==> config.mk <==
export PLATFORM = asap7
export DESIGN_NAME = fft_ctrl
export DESIGN_NICKNAME = d
export VERILOG_FILES = /design/src/rtl/fft_pkg.sv /design/src/rtl/fft_addr_fifo.sv /design/src/rtl/fft_ctrl.sv
export SDC_FILE = /design/constraint.sdc
export NUM_CORES = 1
export LEC_CHECK = 0
export BUFFER_PORTS_ARGS = -buffer_cell BUFx2_ASAP7_75t_R
export CAP_MARGIN = 20
export CORE_UTILIZATION = 40
export CORNER = WC
export DETAILED_ROUTE_END_ITERATION = 10
export HOLD_SLACK_MARGIN = 10.0
export PLACE_DENSITY = 0.63
export SLEW_MARGIN = 5
export SYNTH_ARGS = -nofsm -noshare
export SYNTH_HDL_FRONTEND = slang
export SYNTH_SLANG_ARGS = --single-unit
==> constraint.sdc <==
# times in ps, capacitances in fF
create_clock -name clk -period 597 [get_ports clk]
set_input_delay 119.4 -clock clk [delete_from_list [all_inputs] [get_ports clk]]
set_output_delay 119.4 -clock clk [all_outputs]
set_load 3 [all_outputs]
==> src/rtl/fft_pkg.sv <==
// Shared constants and FSM state encoding for the in-place radix-2 FFT controller.
package fft_pkg;
  localparam int LOG2N      = 8;
  localparam int RD_LAT     = 1;
  localparam int BF_LAT     = 3;
  localparam int FIFO_DEPTH = 8;

  typedef enum logic [2:0] {
    ST_IDLE,
    ST_ISSUE,
    ST_DRAIN,
    ST_NEXT,
    ST_FIN
  } state_t;
endpackage

==> src/rtl/fft_addr_fifo.sv <==
// Synchronous FIFO holding issued operand address pairs until their butterfly result returns.
module fft_addr_fifo #(
  parameter int W     = 16,
  parameter int DEPTH = 8
) (
  input  logic         clk,
  input  logic         rst,
  input  logic         push,
  input  logic         pop,
  input  logic [W-1:0] din,
  output logic [W-1:0] dout,
  output logic         empty,
  output logic         full
);
  localparam int PW = $clog2(DEPTH);

  logic [W-1:0] mem [DEPTH];
  logic [PW:0]  wp, rp;

  // Extra pointer bit distinguishes full from empty when the indices match.
  assign empty = (wp == rp);
  assign full  = (wp[PW] != rp[PW]) && (wp[PW-1:0] == rp[PW-1:0]);
  assign dout  = mem[rp[PW-1:0]];

  always_ff @(posedge clk) begin
    if (rst) begin
      wp <= '0;
      rp <= '0;
    end else begin
      if (push && !full) wp <= wp + (PW+1)'(1);
      if (pop && !empty) rp <= rp + (PW+1)'(1);
    end
  end

  always_ff @(posedge clk) begin
    if (push && !full && !rst) mem[wp[PW-1:0]] <= din;
  end
endmodule

==> src/rtl/fft_ctrl.sv <==
// In-place radix-2 FFT sequencer: issues butterfly operand reads stage by stage and
// returns write-back addresses as results arrive.
module fft_ctrl #(
  parameter int LOG2N  = fft_pkg::LOG2N,
  parameter int RD_LAT = fft_pkg::RD_LAT,
  parameter int AW     = LOG2N
) (
  input  logic               clk,
  input  logic               rst,
  input  logic               start,
  output logic               busy,
  output logic               done,
  output logic [LOG2N-1:0]   stage,
  output logic               rd_en,
  output logic [AW-1:0]      rd_addr_a,
  output logic [AW-1:0]      rd_addr_b,
  output logic [LOG2N-2:0]   tw_addr,
  output logic               bf_en,
  input  logic               bf_finish,
  output logic               wr_en,
  output logic [AW-1:0]      wr_addr_a,
  output logic [AW-1:0]      wr_addr_b,
  output logic               err
);
  import fft_pkg::*;

  localparam int N     = 1 << LOG2N;
  localparam int HALFN = N / 2;
  localparam int KW    = LOG2N - 1;
  localparam int CW    = $clog2(FIFO_DEPTH + 1);

  state_t             state, nxt;
  logic [KW-1:0]      k;
  logic [CW-1:0]      outst;
  logic [RD_LAT:1]    vld_pipe;
  logic               k_last, s_last, pop, fifo_empty, fifo_full;
  logic [2*AW-1:0]    fifo_head;
  logic [AW-1:0]      kx, half, j, base;
  int                 s;

  assign k_last = (k == KW'(HALFN - 1));
  assign s_last = (stage == LOG2N'(LOG2N - 1));

  always_ff @(posedge clk) begin
    if (rst) state <= ST_IDLE;
    else     state <= nxt;
  end

  always_comb begin
    nxt = state;
    case (state)
      ST_IDLE:  if (start) nxt = ST_ISSUE;
      ST_ISSUE: if (k_last) nxt = ST_DRAIN;
      // Wait for every result of this stage before the next stage reads them back.
      ST_DRAIN: if (outst == '0) nxt = ST_NEXT;
      ST_NEXT:  nxt = s_last ? ST_FIN : ST_ISSUE;
      ST_FIN:   nxt = ST_IDLE;
      default:  nxt = ST_IDLE;
    endcase
  end

  always_comb begin
    busy  = (state != ST_IDLE);
    rd_en = (state == ST_ISSUE);
    done  = (state == ST_FIN);
  end

  always_ff @(posedge clk) begin
    if (rst) begin
      k     <= '0;
      stage <= '0;
      outst <= '0;
      err   <= 1'b0;
    end else begin
      case (state)
        ST_IDLE: if (start) begin
          k     <= '0;
          stage <= '0;
        end
        ST_ISSUE: if (!k_last) k <= k + KW'(1);
        ST_NEXT: if (!s_last) begin
          k     <= '0;
          stage <= stage + LOG2N'(1);
        end
        default: ;
      endcase
      case ({rd_en, pop})
        2'b10:   outst <= outst + CW'(1);
        2'b01:   outst <= outst - CW'(1);
        default: ;
      endcase
      if (bf_finish && (!busy || fifo_empty)) err <= 1'b1;
    end
  end

  always_ff @(posedge clk) begin
    if (rst) vld_pipe <= '0;
    else begin
      vld_pipe[1] <= rd_en;
      for (int i = 2; i <= RD_LAT; i++) vld_pipe[i] <= vld_pipe[i-1];
    end
  end
  assign bf_en = vld_pipe[RD_LAT];

  // Butterfly pair addressing: j indexes within a group of size 2*half.
  always_comb begin
    s    = int'(stage);
    kx   = AW'(k);
    half = AW'(1) << s;
    j    = kx & (half - AW'(1));
    base = ((kx >> s) << (s + 1)) | j;
    rd_addr_a = rd_en ? base : '0;
    rd_addr_b = rd_en ? base + half : '0;
    tw_addr   = rd_en ? (KW'(j) << (KW - s)) : '0;
  end

  assign pop       = bf_finish && busy && !fifo_empty;
  assign wr_en     = pop;
  assign wr_addr_a = wr_en ? fifo_head[2*AW-1:AW] : '0;
  assign wr_addr_b = wr_en ? fifo_head[AW-1:0]    : '0;

  fft_addr_fifo #(
    .W     (2*AW),
    .DEPTH (FIFO_DEPTH)
  ) u_fifo (
    .clk   (clk),
    .rst   (rst),
    .push  (rd_en),
    .pop   (pop),
    .din   ({rd_addr_a, rd_addr_b}),
    .dout  (fifo_head),
    .empty (fifo_empty),
    .full  (fifo_full)
  );

  // Overflow cannot occur with a well-behaved butterfly; keep the flag observable in the netlist.
  logic unused_full;
  assign unused_full = fifo_full;
endmodule

Word level (Yosys, flattened, before mapping):

Memories as Yosys holds them, arrays and structs flattened. A register that Yosys moved wholly into a read port is not among the register bits.
Cells that the tools add are included.

* $add $sub $neg: 10
* equality and inequality tests: 16
* shifts and indexed selects: 4
* multiplexer cells: 22
* bitwise gates (word level): 2
* reductions and logical operators: 21

Operators with widths (number)
* 2-to-1 mux 8 bit: 6
* << shifter 7 x 32 -> 7 bit: 1
* 2-to-1 mux 7 bit: 4
* case mux 7 bit (3 select lines): 1
* 2-to-1 mux 3 bit: 6
* case mux 8 bit (2 select lines): 1
* adder 4 x 1 -> 4 bit (second input constant): 3
* case mux 3 bit (4 select lines): 1
* adder 8 x 1 -> 9 bit (second input constant): 1
* << shifter 8 x 9 -> 8 bit: 1
* subtractor 3 x 8 -> 9 bit (first input constant): 1
* adder 8 x 1 -> 8 bit (second input constant): 1
* adder 8 bit: 1
* bitwise AND 7 x 8 -> 8 bit: 1
* equality test 8 x 3 -> 1 bit (second input constant): 1
* != test 2 bit (second input constant): 4
* bitwise OR 8 bit: 1
* case mux 4 bit (2 select lines): 1
* << shifter 1 x 8 -> 8 bit (first input constant): 1
* >> shifter 7 x 8 -> 8 bit: 1
* subtractor 8 x 1 -> 8 bit (second input constant): 1
* adder 7 x 1 -> 7 bit (second input constant): 1
* equality test 7 bit (second input constant): 1
* logical AND 1 bit: 7
* other kinds (19): 27

* flip-flop bits (word level): 32
* memory bits (writable): 128
* word-level logic and storage cells: 84
* memories: 1

Memories
* u_fifo.mem: depth 8, bits a word 16, read ports 1, clocked after Yosys merged registers in 1, wr ports 1, line fft_addr_fifo.sv:17 `logic [W-1:0] mem [DEPTH];`

Depth between registers and ports, before layout:

Gate-level depths: netlist of the first run.

* depth after elaboration: 7
* gate-level depth with buffers: 14
* gate-level depth less buffers: 11

Modules after synthesis:

From an unflattened synthesis of the first run, not the netlist that was laid out.

* cell total of the unflattened synthesis: 1129
* area total of the unflattened synthesis: 131.337 um2

By module, submodules not included
* fft_addr_fifo: times used 1, cells each 825, area an instance 98.255 um2, sequential area each 40.532 um2
* fft_ctrl: times used 1, cells each 304, area an instance 33.082 um2, sequential area each 6.998 um2

Worst setup path after synthesis of the first run:

OpenSTA, ideal clock, no wires.

* path type: register -> register
* from: register state[0]
* to: register outst[3]
* setup time: 28.3 ps
* arrival: 631.3 ps
* data required time: 568.7 ps
* setup slack: -62.6 ps
* cell stages (with the launch flop): 15
* path buffers: 3
* clock period less this slack: 659.6 ps
* cells stage by stage: DFFHQNx1 > INVx1 > OR3x1 > BUFx2 > AND3x1 > BUFx2 > BUFx3 > NAND2x1 > INVx1 > FAx1 > FAx1 > INVx1 > AND3x1 > OA21x2 > OA21x2

* cells in the longest elaborated chain, start to end: 5

Ends and longest elaborated chain
* from (decl): line fft_ctrl.sv:32 `state_t state, nxt;`
* from (signal assigned): line fft_ctrl.sv:46 `else state <= nxt;`
* nonzero test 3 bit *: line fft_ctrl.sv:63 `busy = (state != ST_IDLE);`
* net busy: line fft_ctrl.sv:11 `output logic busy,`
* logical AND 1 bit * (2 in a row): line fft_ctrl.sv:117 `assign pop = bf_finish && busy && !fifo_empty;`
* net wr_en: line fft_ctrl.sv:20 `output logic wr_en,`
* equality test 2 x 1 -> 1 bit or equality test 2 bit (tied branches): line fft_ctrl.sv:87 `case ({rd_en, pop})`
* case mux 4 bit (2 select lines) or nonzero test 2 bit (tied branches)
* to (signal assigned): line fft_ctrl.sv:88 `2'b10: outst <= outst + CW'(1);`
* to (signal assigned): line fft_ctrl.sv:89 `2'b01: outst <= outst - CW'(1);`
* to (decl): line fft_ctrl.sv:34 `logic [CW-1:0] outst;`

Mark *: on every way through the listed nets, which the timed path passes. The rest lies on a longest branch.
A chain may end at the register's enable or synchronous reset.

Worst setup path after layout of the first run:

* from: register stage[0]
* to: output rd_addr_b[7]

* cells in the longest elaborated chain, start to end: 6

Ends and longest elaborated chain
* from (decl): line fft_ctrl.sv:13 `output logic [LOG2N-1:0] stage,`
* from (signal assigned): line fft_ctrl.sv:83 `stage <= stage + LOG2N'(1);`
* parallel branches: the longest is 4 deep, another holds adder 8 x 1 -> 9 bit
* adder 8 bit *: line fft_ctrl.sv:113 `rd_addr_b = rd_en ? base + half : '0;`
* 2-to-1 mux 8 bit *: line fft_ctrl.sv:113
* to (decl): line fft_ctrl.sv:16 `output logic [AW-1:0] rd_addr_b,`

Every way passes the cells marked *.

==> results of run 1 <==
==> cell families (layout without fill, tap and decap cells) <==
logic type / count (synthesis) / after routing / synth area share [%]
adder cells (fa/ha/maj): 2 / 2 / 0.3064
AND/OR/NAND/NOR: 410 / 410 / 28.23
AO/OA/AOI/OAI: 303 / 303 / 23.90
buffers and inverters: 205 / 311 / 9.346
flip-flops: 163 / 163 / 35.68
XOR/XNOR: 21 / 21 / 2.539
==> cells in the mapped netlist (all sizes together) <==
cell    instances  area share [%]
AND3           34             2.2
NOR2           68             4.5
AND4            8            0.62
OR2            14            0.92
FA              2            0.31
AOI21           9            0.79
AO211           1            0.18
AO32            6            0.53
OAI21           5            0.44
OA211          85             7.4
XOR2            5            0.60
INV           103             3.4
NAND3           1            0.12
AO21          117             7.7
NOR3            5            0.60
OR4            15             1.1
OA31            1            0.16
OA22           12             1.3
OAI22           2            0.22
AND5           12             1.3
OR5             2            0.18
XNOR2          16             1.9
NAND2         126             8.3
AO221           3            0.33
DFFHQN        163              36
AO22            3            0.30
BUF           102             5.9
OA21           59             4.5
AND2           81             5.4
OR3            44             2.9
==> worst register-to-register path, stage by stage (launching register included) <==
cell and delay [ps]:
DFFHQNx1 90, XOR2x2 47, OR4x1 68, AND3x4 59, BUFx2 35, BUFx4f 28, NAND2x2 17, INVx2 16
FAx1 49, FAx1 46, INVx1 32, AND3x2 51, OA21x2 33, OA21x2 30
==> area by class of cell <==
| class | count | share of cell area (%) |
|---|---|---|
| sequential | 163 | 30.47 |
| timing repair buffer | 176 | 12.29 |
| multi-input combinational | 736 | 47.26 |
| clock inverter | 13 | 2.026 |
| inverter | 103 | 2.941 |
| clock buffer | 19 | 2.512 |
| tap | 134 | 2.502 |
==> routing by layer <==
metal / wire length (um) / vias to the layer above / track usage, %
M1: - / 3895 / -
M2: 1229 / 5442 / 21.72
M3: 1554 / 603 / 18.99
M4: 302 / 59 / 2.172
M5: 51 / 0 / 1.750
M6: 0 / 0 / 0
M7: 0 / - / 0
==> power breakdown <==
| group | switching (uW) | internal [uW] | leakage [uW] |
|---|---|---|---|
| clock | 116 | 122 | 0.109 |
| sequential | 19.8 | 296 | 0.465 |
| combinational | 38.6 | 58.2 | 1.84 |
==> worst paths after layout <==
kind,from,end,cells past startpoint
setup / recovery,stage[0],rd_addr_b[7],7
setup reg to reg,u_fifo.rp[1],outst[3],13
hold / removal,bf_finish,err,4
hold reg to reg,err,err,1
==> state kept, by name, indices dropped and copies added, names as in the netlist, named ones only <==
signal	cells
err	1
outst	4
u_fifo.mem	128
state	3
k	7
stage	8
u_fifo.wp	4
bf_en	1
u_fifo.rp	4
==> per-stage QoR <==
stage	instances	hold WS, ps	cell area [sq um]	utilization [%]	setup TNS [ps]
final	1344	44.86	156.2	47.43	-2561
after global routing	1344	42.17	156.2	47.43	-3143
after CTS	1338	41.18	154.6	46.97	-2612
after detailed placement	1271	78.93	139.7	42.45	0
after global placement	1271	78.64	139.7	42.45	0
after floorplan	1104	76.28	133.4	-	-16.97
==> layout by cell type, fill, tap and decap left out, types with 3 or more instances in the layout <==
cell and instances:
AND2x2 78, AND2x4 3, AND3x1 30, AND4x1 6
AND5x1 10, AO21x1 115, AO221x1 3, AO32x1 6
AOI21x1 9, BUFx10 16, BUFx12f 16, BUFx2 94
BUFx3 26, BUFx4f 6, BUFx6f 34, CKINVDCx5p33 3
CKINVDCx6p67 3, DFFHQNx1 161, INVx1 98, INVx2 4
INVx3 3, NAND2x1 123, NAND2x2 3, NOR2x1 67
NOR3x1 5, OA211x2 85, OA21x2 59, OA22x2 12
OAI21x1 5, OR2x2 14, OR3x1 41, OR3x2 3
OR4x1 15, XNOR2x2 15, XOR2x2 5
==> what timing repair did <==
| item | in CTS | in global routing |
|---|---|---|
| hold buffers | 0 | 0 |
| pin swaps | 45 | 29 |
| setup buffers | 23 | 5 |
| cloned | 12 | 3 |
| resized for setup | 126 | 30 |
| endpoints found under the hold margin | 0 | 0 |
| endpoints found under the setup margin | 41 | 41 |
==> flow_metrics.tcl, run 1 <==
set metrics [dict create \
    cts_buffer_depth 2 \
    grt_usage_pct 9.237 \
    tightest_slew_ps 222.1 \
    nFillCells 1647 \
    vias_per_cell 7.440 \
    grt-ovfl-total 0 \
    crit_buf_inv 2 \
    dr.pass1.iters 4 \
    gp_congestion 0.5734 \
    io_buffers 56 \
    yosys_warnings 1 \
    status "complete, but fails checks" \
    vias 9999 \
    clk_latency_ps 129 \
    synth_nets 1110 \
    timing.final.crit_share_pct 119.1 \
    syn_area_per_cell_sq_um 0.1207 \
    hold_class "primary input to register" \
    core_sq_um 329.2 \
    layout.nets 1203 \
    clock.fmax_ghz 1.406 \
    crit_arrival_ps 592 \
    die_width_um 20.25 \
    violations "setup timing" \
    hold_violations 0 \
    rows 67 \
    cp_top_family "compound AO/OA/AOI/OAI gates" \
    end_kind "output port" \
    cts_tree "done" \
    dp_hpwl_um 2011 \
    wl_per_cell_um 2.334 \
    start_kind "register" \
    synth-seq-cells 163 \
    cts_made_buffers 17 \
    period_needed_ps 711.1 \
    seq_area_frac_synth_pct 35.68 \
    grt_start_max_net_pins 33 \
    antennaDiodeCount 0 \
    multiInputGateArea_sq_um 73.80 \
    path_clk_slew_ps 26 \
    path_cells "BUFx6f > OA21x2 > AO221x1 > OA211x2 > OR3x2 > OA21x2 > BUFx6f" \
    initial_core_util_pct 40.47 \
    area_delta_synth_final_pct 17.20 \
    r2r_slack_ps -23 \
    slew_violations 0 \
    cts.sinks 163 \
    die_h_um 20.25 \
    syn_area_sq_um 133.2 \
    regArea_sq_um 47.57 \
    crit_required_ps 478 \
    remaining_drc_errors 0 \
    critPathKind "register to output port" \
    ir_drop_v 0.001751 \
    cts-root-buf "BUFx4" \
    ys_types 40 \
    crit_slowest_cell "DFFHQNx2" \
    place_ws_ps 7.603 \
    drv_cap 0 \
    ios 57 \
    drt_iter0_drc 228 \
    crit_fanout 8 \
    first_global_vias 8967 \
    postSynthCellCount 1104 \
    critPathMaxStageDelay_ps 125 \
    rsz0062_at_grt "true" \
    cts_max_level 4 \
    die-area_sq_um 410.1 \
    skew_ps 9.486 \
    layout_setup_ws_ps -114.1 \
    totalWireLength_um 3137 \
    grt_pass1_wl_um 4765 \
    drtAntennaViolNets 0 \
    finalPower_uw 652.4 \
    p_leak_uw 2.417 \
    power_density_nw_per_um2 4178 \
    setup_violations 38 \
    relSlewSlack_pct 30.60 \
    layout-drive-gt1-share_pct 41.82 \
]
Power figures use the tool's default switching activity.
==> run 2, diff against run 1 <==
Settings changed: ABC_AREA from default to 1, CORE_ASPECT_RATIO from default to 1.25.
==> flow_metrics.tcl, run 2 <==
set metrics [dict create \
    yosys_warnings 1 \
    clock.fmax_ghz 1.331 \
    ctsHoldBuffers 0 \
    slew_violations 0 \
    synthArstFlopShare_pct 0 \
    initial_core_util_pct 40.58 \
    remaining_drc_errors 0 \
    hold_violations 0 \
    final_common_cell "AO21x1" \
    drt_iter0_drc 105 \
    synthTopCellsByCount "AO21x1, AOI21x1, DFFHQNx1" \
    status "complete, but fails checks" \
    path_common_cell "AOI21x1" \
    synth_simple_gate_area_share_pct 21.89 \
    ios 57 \
    relSlewSlack_pct 25.15 \
    skew_ps 10.63 \
    die-area_sq_um 402.9 \
    synth_area_leader_cell "DFFHQNx1" \
    grt_start_max_net_pins 52 \
    dr.pass1.iters 4 \
    layout_setup_ws_ps -154.4 \
    cts-root-buf "BUFx4" \
    synthXorXnorAreaFrac_pct 0.6146 \
    synth-seq-cells 163 \
    cts_max_level 4 \
    io_buffers 56 \
    rows 74 \
    cts.sinks 163 \
    area_delta_synth_final_pct 18.64 \
    cts_buffer_depth 2 \
    m4_usage_pct 2.061 \
    synthAdderAreaFrac_pct 0.3129 \
    synth_comb_area_leader "compound AO/OA/AOI/OAI gates" \
    vias 9652 \
    crit_required_ps 478 \
    power_density_nw_per_um2 5479 \
    grt-ovfl-total 0 \
    core_sq_um 321.5 \
    syn_area_sq_um 130.5 \
    rsz0062_at_grt "true" \
    period_needed_ps 751.4 \
    path_cells "NAND2x2 > NOR2x2 > BUFx6f > AOI21x1 > NOR2x1 > NAND2x1 > AOI21x1 > OAI21x1 > AOI21x1 > OAI21x1 > NAND2x1 > AOI21x1 > INVx2 > BUFx6f" \
    finalNonFillerCells 1400 \
    first_global_vias 9035 \
    tightest_slew_ps 239.5 \
    die_width_um 18.15 \
    cts_made_buffers 17 \
    synth_top_area_share_pct 36.43 \
    timing.final.crit_share_pct 125.9 \
    cp-startpoint "stage[7]" \
    start_kind "register" \
    setup_violations 39 \
    layout.nets 1247 \
    crit_slowest_cell "DFFHQNx1" \
    clk_latency_ps 129 \
    seq_area_frac_synth_pct 36.43 \
    synth-main-ff-cell "DFFHQNx1" \
    end_kind "output port" \
    reg2reg_depth 14 \
    synth_compound_area_share_pct 32.04 \
    drv_cap 0 \
    wl_per_cell_um 2.143 \
    ys_types 33 \
    r2r_end "stage[4]" \
    dp_hpwl_um 2036 \
    r2r_start "stage[7]" \
    drtAntennaViolNets 0 \
    critPathMaxStageDelay_ps 94 \
    ir_drop_v 0.003175 \
    synth.most_common_cell "AO21x1" \
    cts_tree "done" \
    gp_congestion 0.5807 \
    violations "setup timing" \
    crit_arrival_ps 632 \
    crit_end "rd_addr_b[3]" \
    finalSetupTns_ps -3366 \
    syn_area_per_cell_sq_um 0.1200 \
    grt_pass1_wl_um 4683 \
    placedCellCount 1330 \
    critPathKind "register to output port" \
    top_usage_layer "M3" \
    layout_common_cells "AO21x1, AOI21x1, DFFHQNx1" \
    hold_class "primary input to register" \
    crit_fanout 4 \
    path_clk_slew_ps 27 \
    totalWireLength_um 3000 \
    antennaDiodeCount 0 \
    r2r_slack_ps 3 \
    layout-drive-gt1-share_pct 32.11 \
    p_leak_uw 2.364 \
    gr-usage-m2_pct 20.25 \
    synth.area.top_cells "DFFHQNx1, AOI21x1, AO21x1" \
    die_h_um 22.19 \
    largest_register_ffs 128 \
    postSynthCellCount 1087 \
    synth_nets 1093 \
    vias_per_cell 6.894 \
    grt_usage_pct 9.242 \
    m3_usage_pct 20.50 \
]
run 2: cell count changes after synthesis, moves of 14 or more:
cell,previous run,this run
AOI21x1,9,164
AO21x1,116,204
OA211x2,85,2
NAND2x1,126,54
OA21x2,59,14
BUFx2,85,41
NOR2x1,67,101
OR3x1,42,13
OAI21x1,5,19
run 2: cell type report:
cell class                 instances  area [sq um]
inverter                         124         6.051
timing repair buffer             200         18.27
sequential                       163         47.56
clock inverter                     4        0.3208
multi-input combinational        733         72.73
timing repair inverter             2        0.1895
fill                            1662         166.7
clock buffer                      26         5.365
tap                              148         4.316
run 2: cells by family (layout without fill, tap and decap cells):
| family | count (synthesis) | after routing |
|---|---|---|
| XOR/XNOR | 5 | 5 |
| AND/OR/NAND/NOR | 316 | 317 |
| flip-flops | 163 | 163 |
| AO/OA/AOI/OAI | 409 | 409 |
| adder cells (fa/ha/maj) | 2 | 2 |
| buffers and inverters | 192 | 356 |
run 2: power breakdown:
part           switching [uW]  internal (uW)
logic                     123            110
clock network            94.8            149
registers                25.1            344
run 2: per-stage QoR:
stage	power (uW)	area [sq um]	utilization (%)	worst slack, ps	hold slack (ps)
after floorplan	574.9	130.8	-	-37.75	75.58
after global placement	599.2	142.3	44.25	-28.43	77.31
after detailed placement	601.1	142.3	44.25	-32.23	79.07
after CTS	845.7	152.5	47.44	-157.9	30.35
after global routing	876.1	154.8	48.15	-183.8	28.34
final	848.1	154.8	48.15	-154.4	31.71
run 2: how the worst min path moves through the flow:
stage	start	endpoint	slack [ps]	cells past startpoint
2_1_floorplan	outst[1]	outst[1]	76	1
3_3_place_gp	outst[1]	outst[1]	77	1
3_5_place_dp	outst[1]	outst[1]	79	1
4_1_cts	rst	k[4]	30	2
5_1_grt	rst	k[4]	28	2
6_report	rst	k[4]	32	2
run 2: per-layer routing:
layer  wire, um  share of wire, %  vias to the layer above
M1            -                 -                     3868
M2         1136                38                     5291
M4          221               7.4                       39
M6            0                 0                        0
M7            0                 0                        -
M5           39               1.3                        0
M3         1602                53                      454
run 2: worst max-delay path, delay by kind of cell (launching register included):
kind	cells	cell delay (ps)
flops	1	94
buf+inv	3	81
simple gates	5	162
compound gates	6	162
run 2: repair_timing:
action                                  in CTS  in global routing
endpoints found under the setup margin      42                 54
resized for setup                           94                 31
pin swaps                                   34                 23
setup buffers                               23                 16
gates cloned                                 3                  0
==> run 3, diff against run 2 <==
Settings changed: PLACE_DENSITY 0.63 to 0.61.
Clock period 597 ps to 955 ps, I/O delays scaled along.
==> flow_metrics.tcl, run 3 (synthesis results as in run 2) <==
set metrics [dict create \
    cts.sinks 163 \
    start_kind "register" \
    status "completed" \
    end_kind "output port" \
    dpl_cell_area_sq_um 135.0 \
    grt-ovfl-total 0 \
    layout.nets 1138 \
    drt_iter0_drc 131 \
    die-area_sq_um 402.9 \
    crit_buf_inv 4 \
    clock.fmax_ghz 1.090 \
    grt_usage_pct 8.749 \
    relSlewSlack_pct 12.17 \
    crit_fanout 10 \
    wl_per_cell_um 2.205 \
    hold_violations 0 \
    place_ws_ps 112.4 \
    finalSetupTns_ps 0 \
    core_sq_um 321.5 \
    intPower_uw 352.1 \
    largest_register_ffs 128 \
    grt_pass1_wl_um 4423 \
    r2r_slack_ps 269 \
    antennaDiodeCount 0 \
    cts-root-buf "BUFx4" \
    die_h_um 22.19 \
    period_needed_ps 917.1 \
    tightest_slew_ps 281.1 \
    drv_cap 0 \
    p_comb_share_pct 26.7 \
    crit_end "rd_addr_a[7]" \
    ctsHoldBuffers 0 \
    cts_buffer_depth 2 \
    power_density_nw_per_um2 3551 \
    rsz0062_at_grt "false" \
    cp.depth 14 \
    path_common_cell "NAND2x1" \
    setup_violations 0 \
    grt_start_max_net_pins 65 \
    slew_violations 0 \
    crit_arrival_ps 726 \
    stdcell_area_sq_um 141.2 \
    drtAntennaViolNets 0 \
    first_global_vias 8205 \
    clk_latency_ps 127 \
    path_clk_slew_ps 26 \
    nFillCells 1735 \
    cp_top_family "simple AND/OR/NAND/NOR gates" \
    layout_setup_ws_ps 37.92 \
    path_cells "BUFx2 > NAND2x1 > INVx1 > NAND2x1 > AOI21x1 > AOI21x1 > OAI21x1 > NAND2x1 > AOI21x1 > OAI21x1 > NAND2x1 > NAND2x2 > INVx1 > BUFx2" \
    crit_slowest_cell "DFFHQNx2" \
    ios 57 \
    final_common_cell "AO21x1" \
    layout_common_cells "AO21x1, AOI21x1, DFFHQNx1" \
    die_width_um 18.15 \
    cp-startpoint "stage[0]" \
    crit_required_ps 764 \
    dr.pass1.iters 4 \
    reg2reg_depth 10 \
    finalNonFillerCells 1292 \
    vias_per_cell 7.076 \
    vias 9142 \
    remaining_drc_errors 0 \
    whs_ps 77.69 \
    clkPwrFrac_pct 26.9 \
    p_leak_uw 1.923 \
    cts_made_buffers 17 \
    cts_tree "done" \
    r2r_start "state[0]" \
    gp_congestion 0.5543 \
    cts_max_level 4 \
    totalWireLength_um 2849 \
    power.share.sequential_pct 46.4 \
    area_delta_synth_final_pct 8.247 \
    io_buffers 56 \
    layout-drive-gt1-share_pct 23.43 \
    hold_class "register to register" \
    ir_drop_v 0.001902 \
    switching_share_pct 29.41 \
    critPathMaxStageDelay_ps 113 \
    skew_ps 9.270 \
    r2r_end "u_fifo.mem[2][11]" \
    rows 74 \
    initial_core_util_pct 40.58 \
    p_sw_uw 147.5 \
    timing.final.crit_share_pct 96.03 \
    dp_hpwl_um 1981 \
    placedCellCount 1245 \
    critPathKind "register to output port" \
]
## run 3: cell types whose count changed in the layout (fill, tap and decap cells not counted), moves of 2 or more
| cell | previous run | this run |
|---|---|---|
| INVx2 | 21 | 9 |
| AND2x2 | 85 | 88 |
| BUFx24 | 2 | 0 |
| INVx4 | 2 | 0 |
| NAND2x1 | 45 | 52 |
| AND2x4 | 5 | 2 |
| INVx1 | 94 | 109 |
| BUFx3 | 47 | 6 |
| BUFx2 | 112 | 90 |
| NOR2x2 | 7 | 3 |
| BUFx6f | 40 | 0 |
| NOR2x1 | 98 | 101 |
| NAND2x2 | 14 | 7 |
## run 3: metal layers
metal	vias to the layer above	GRT usage [%]	wire, um
M1	3650	-	-
M2	5089	20.14	1145
M3	362	18.33	1472
M4	41	2.394	197
M5	0	1.520	34
M6	0	0	0
M7	-	0	0
## run 3: how the worst min path moves through the flow
stage,start,to,slack [ps],cells past startpoint
finish,outst[1],outst[1],78,1
global route,outst[1],outst[1],79,1
CTS,outst[1],outst[1],78,1
detailed placement,outst[1],outst[1],78,1
global placement,outst[1],outst[1],78,1
floorplan,outst[1],outst[1],76,1
## run 3: timing repair
action                                  in CTS  in global routing
setup buffers                                1                 15
hold endpoints to repair                     0                  0
pin swaps                                    1                  1
gates resized for setup                      2                  2
endpoints found under the setup margin       5                  5
## run 3: through the flow
step	total power [uW]	utilization, %
6_report	501.5	43.93
3_3_place_gp	370.7	41.97
3_5_place_dp	371.6	41.97
5_1_grt	518.3	43.93
2_1_floorplan	359.5	-
4_1_cts	503.2	43.56
## run 3: power by group through the flow
stage	clock network [uW]	registers [uW]	logic, uW
floorplan	0	236	124
global placement	0	238	132
detailed placement	0	239	133
CTS	136	233	134
global route	142	235	142
finish	135	233	134
## run 3: final cells by class
cell class                 instances  area (sq um)  area share, %
multi-input combinational        732         71.69          50.76
timing repair buffer              94         6.984          4.945
tap                              148         4.316          3.056
inverter                         124         5.730          4.057
sequential                       163         47.57          33.68
clock buffer                      25         4.432          3.138
clock inverter                     6        0.5103         0.3613
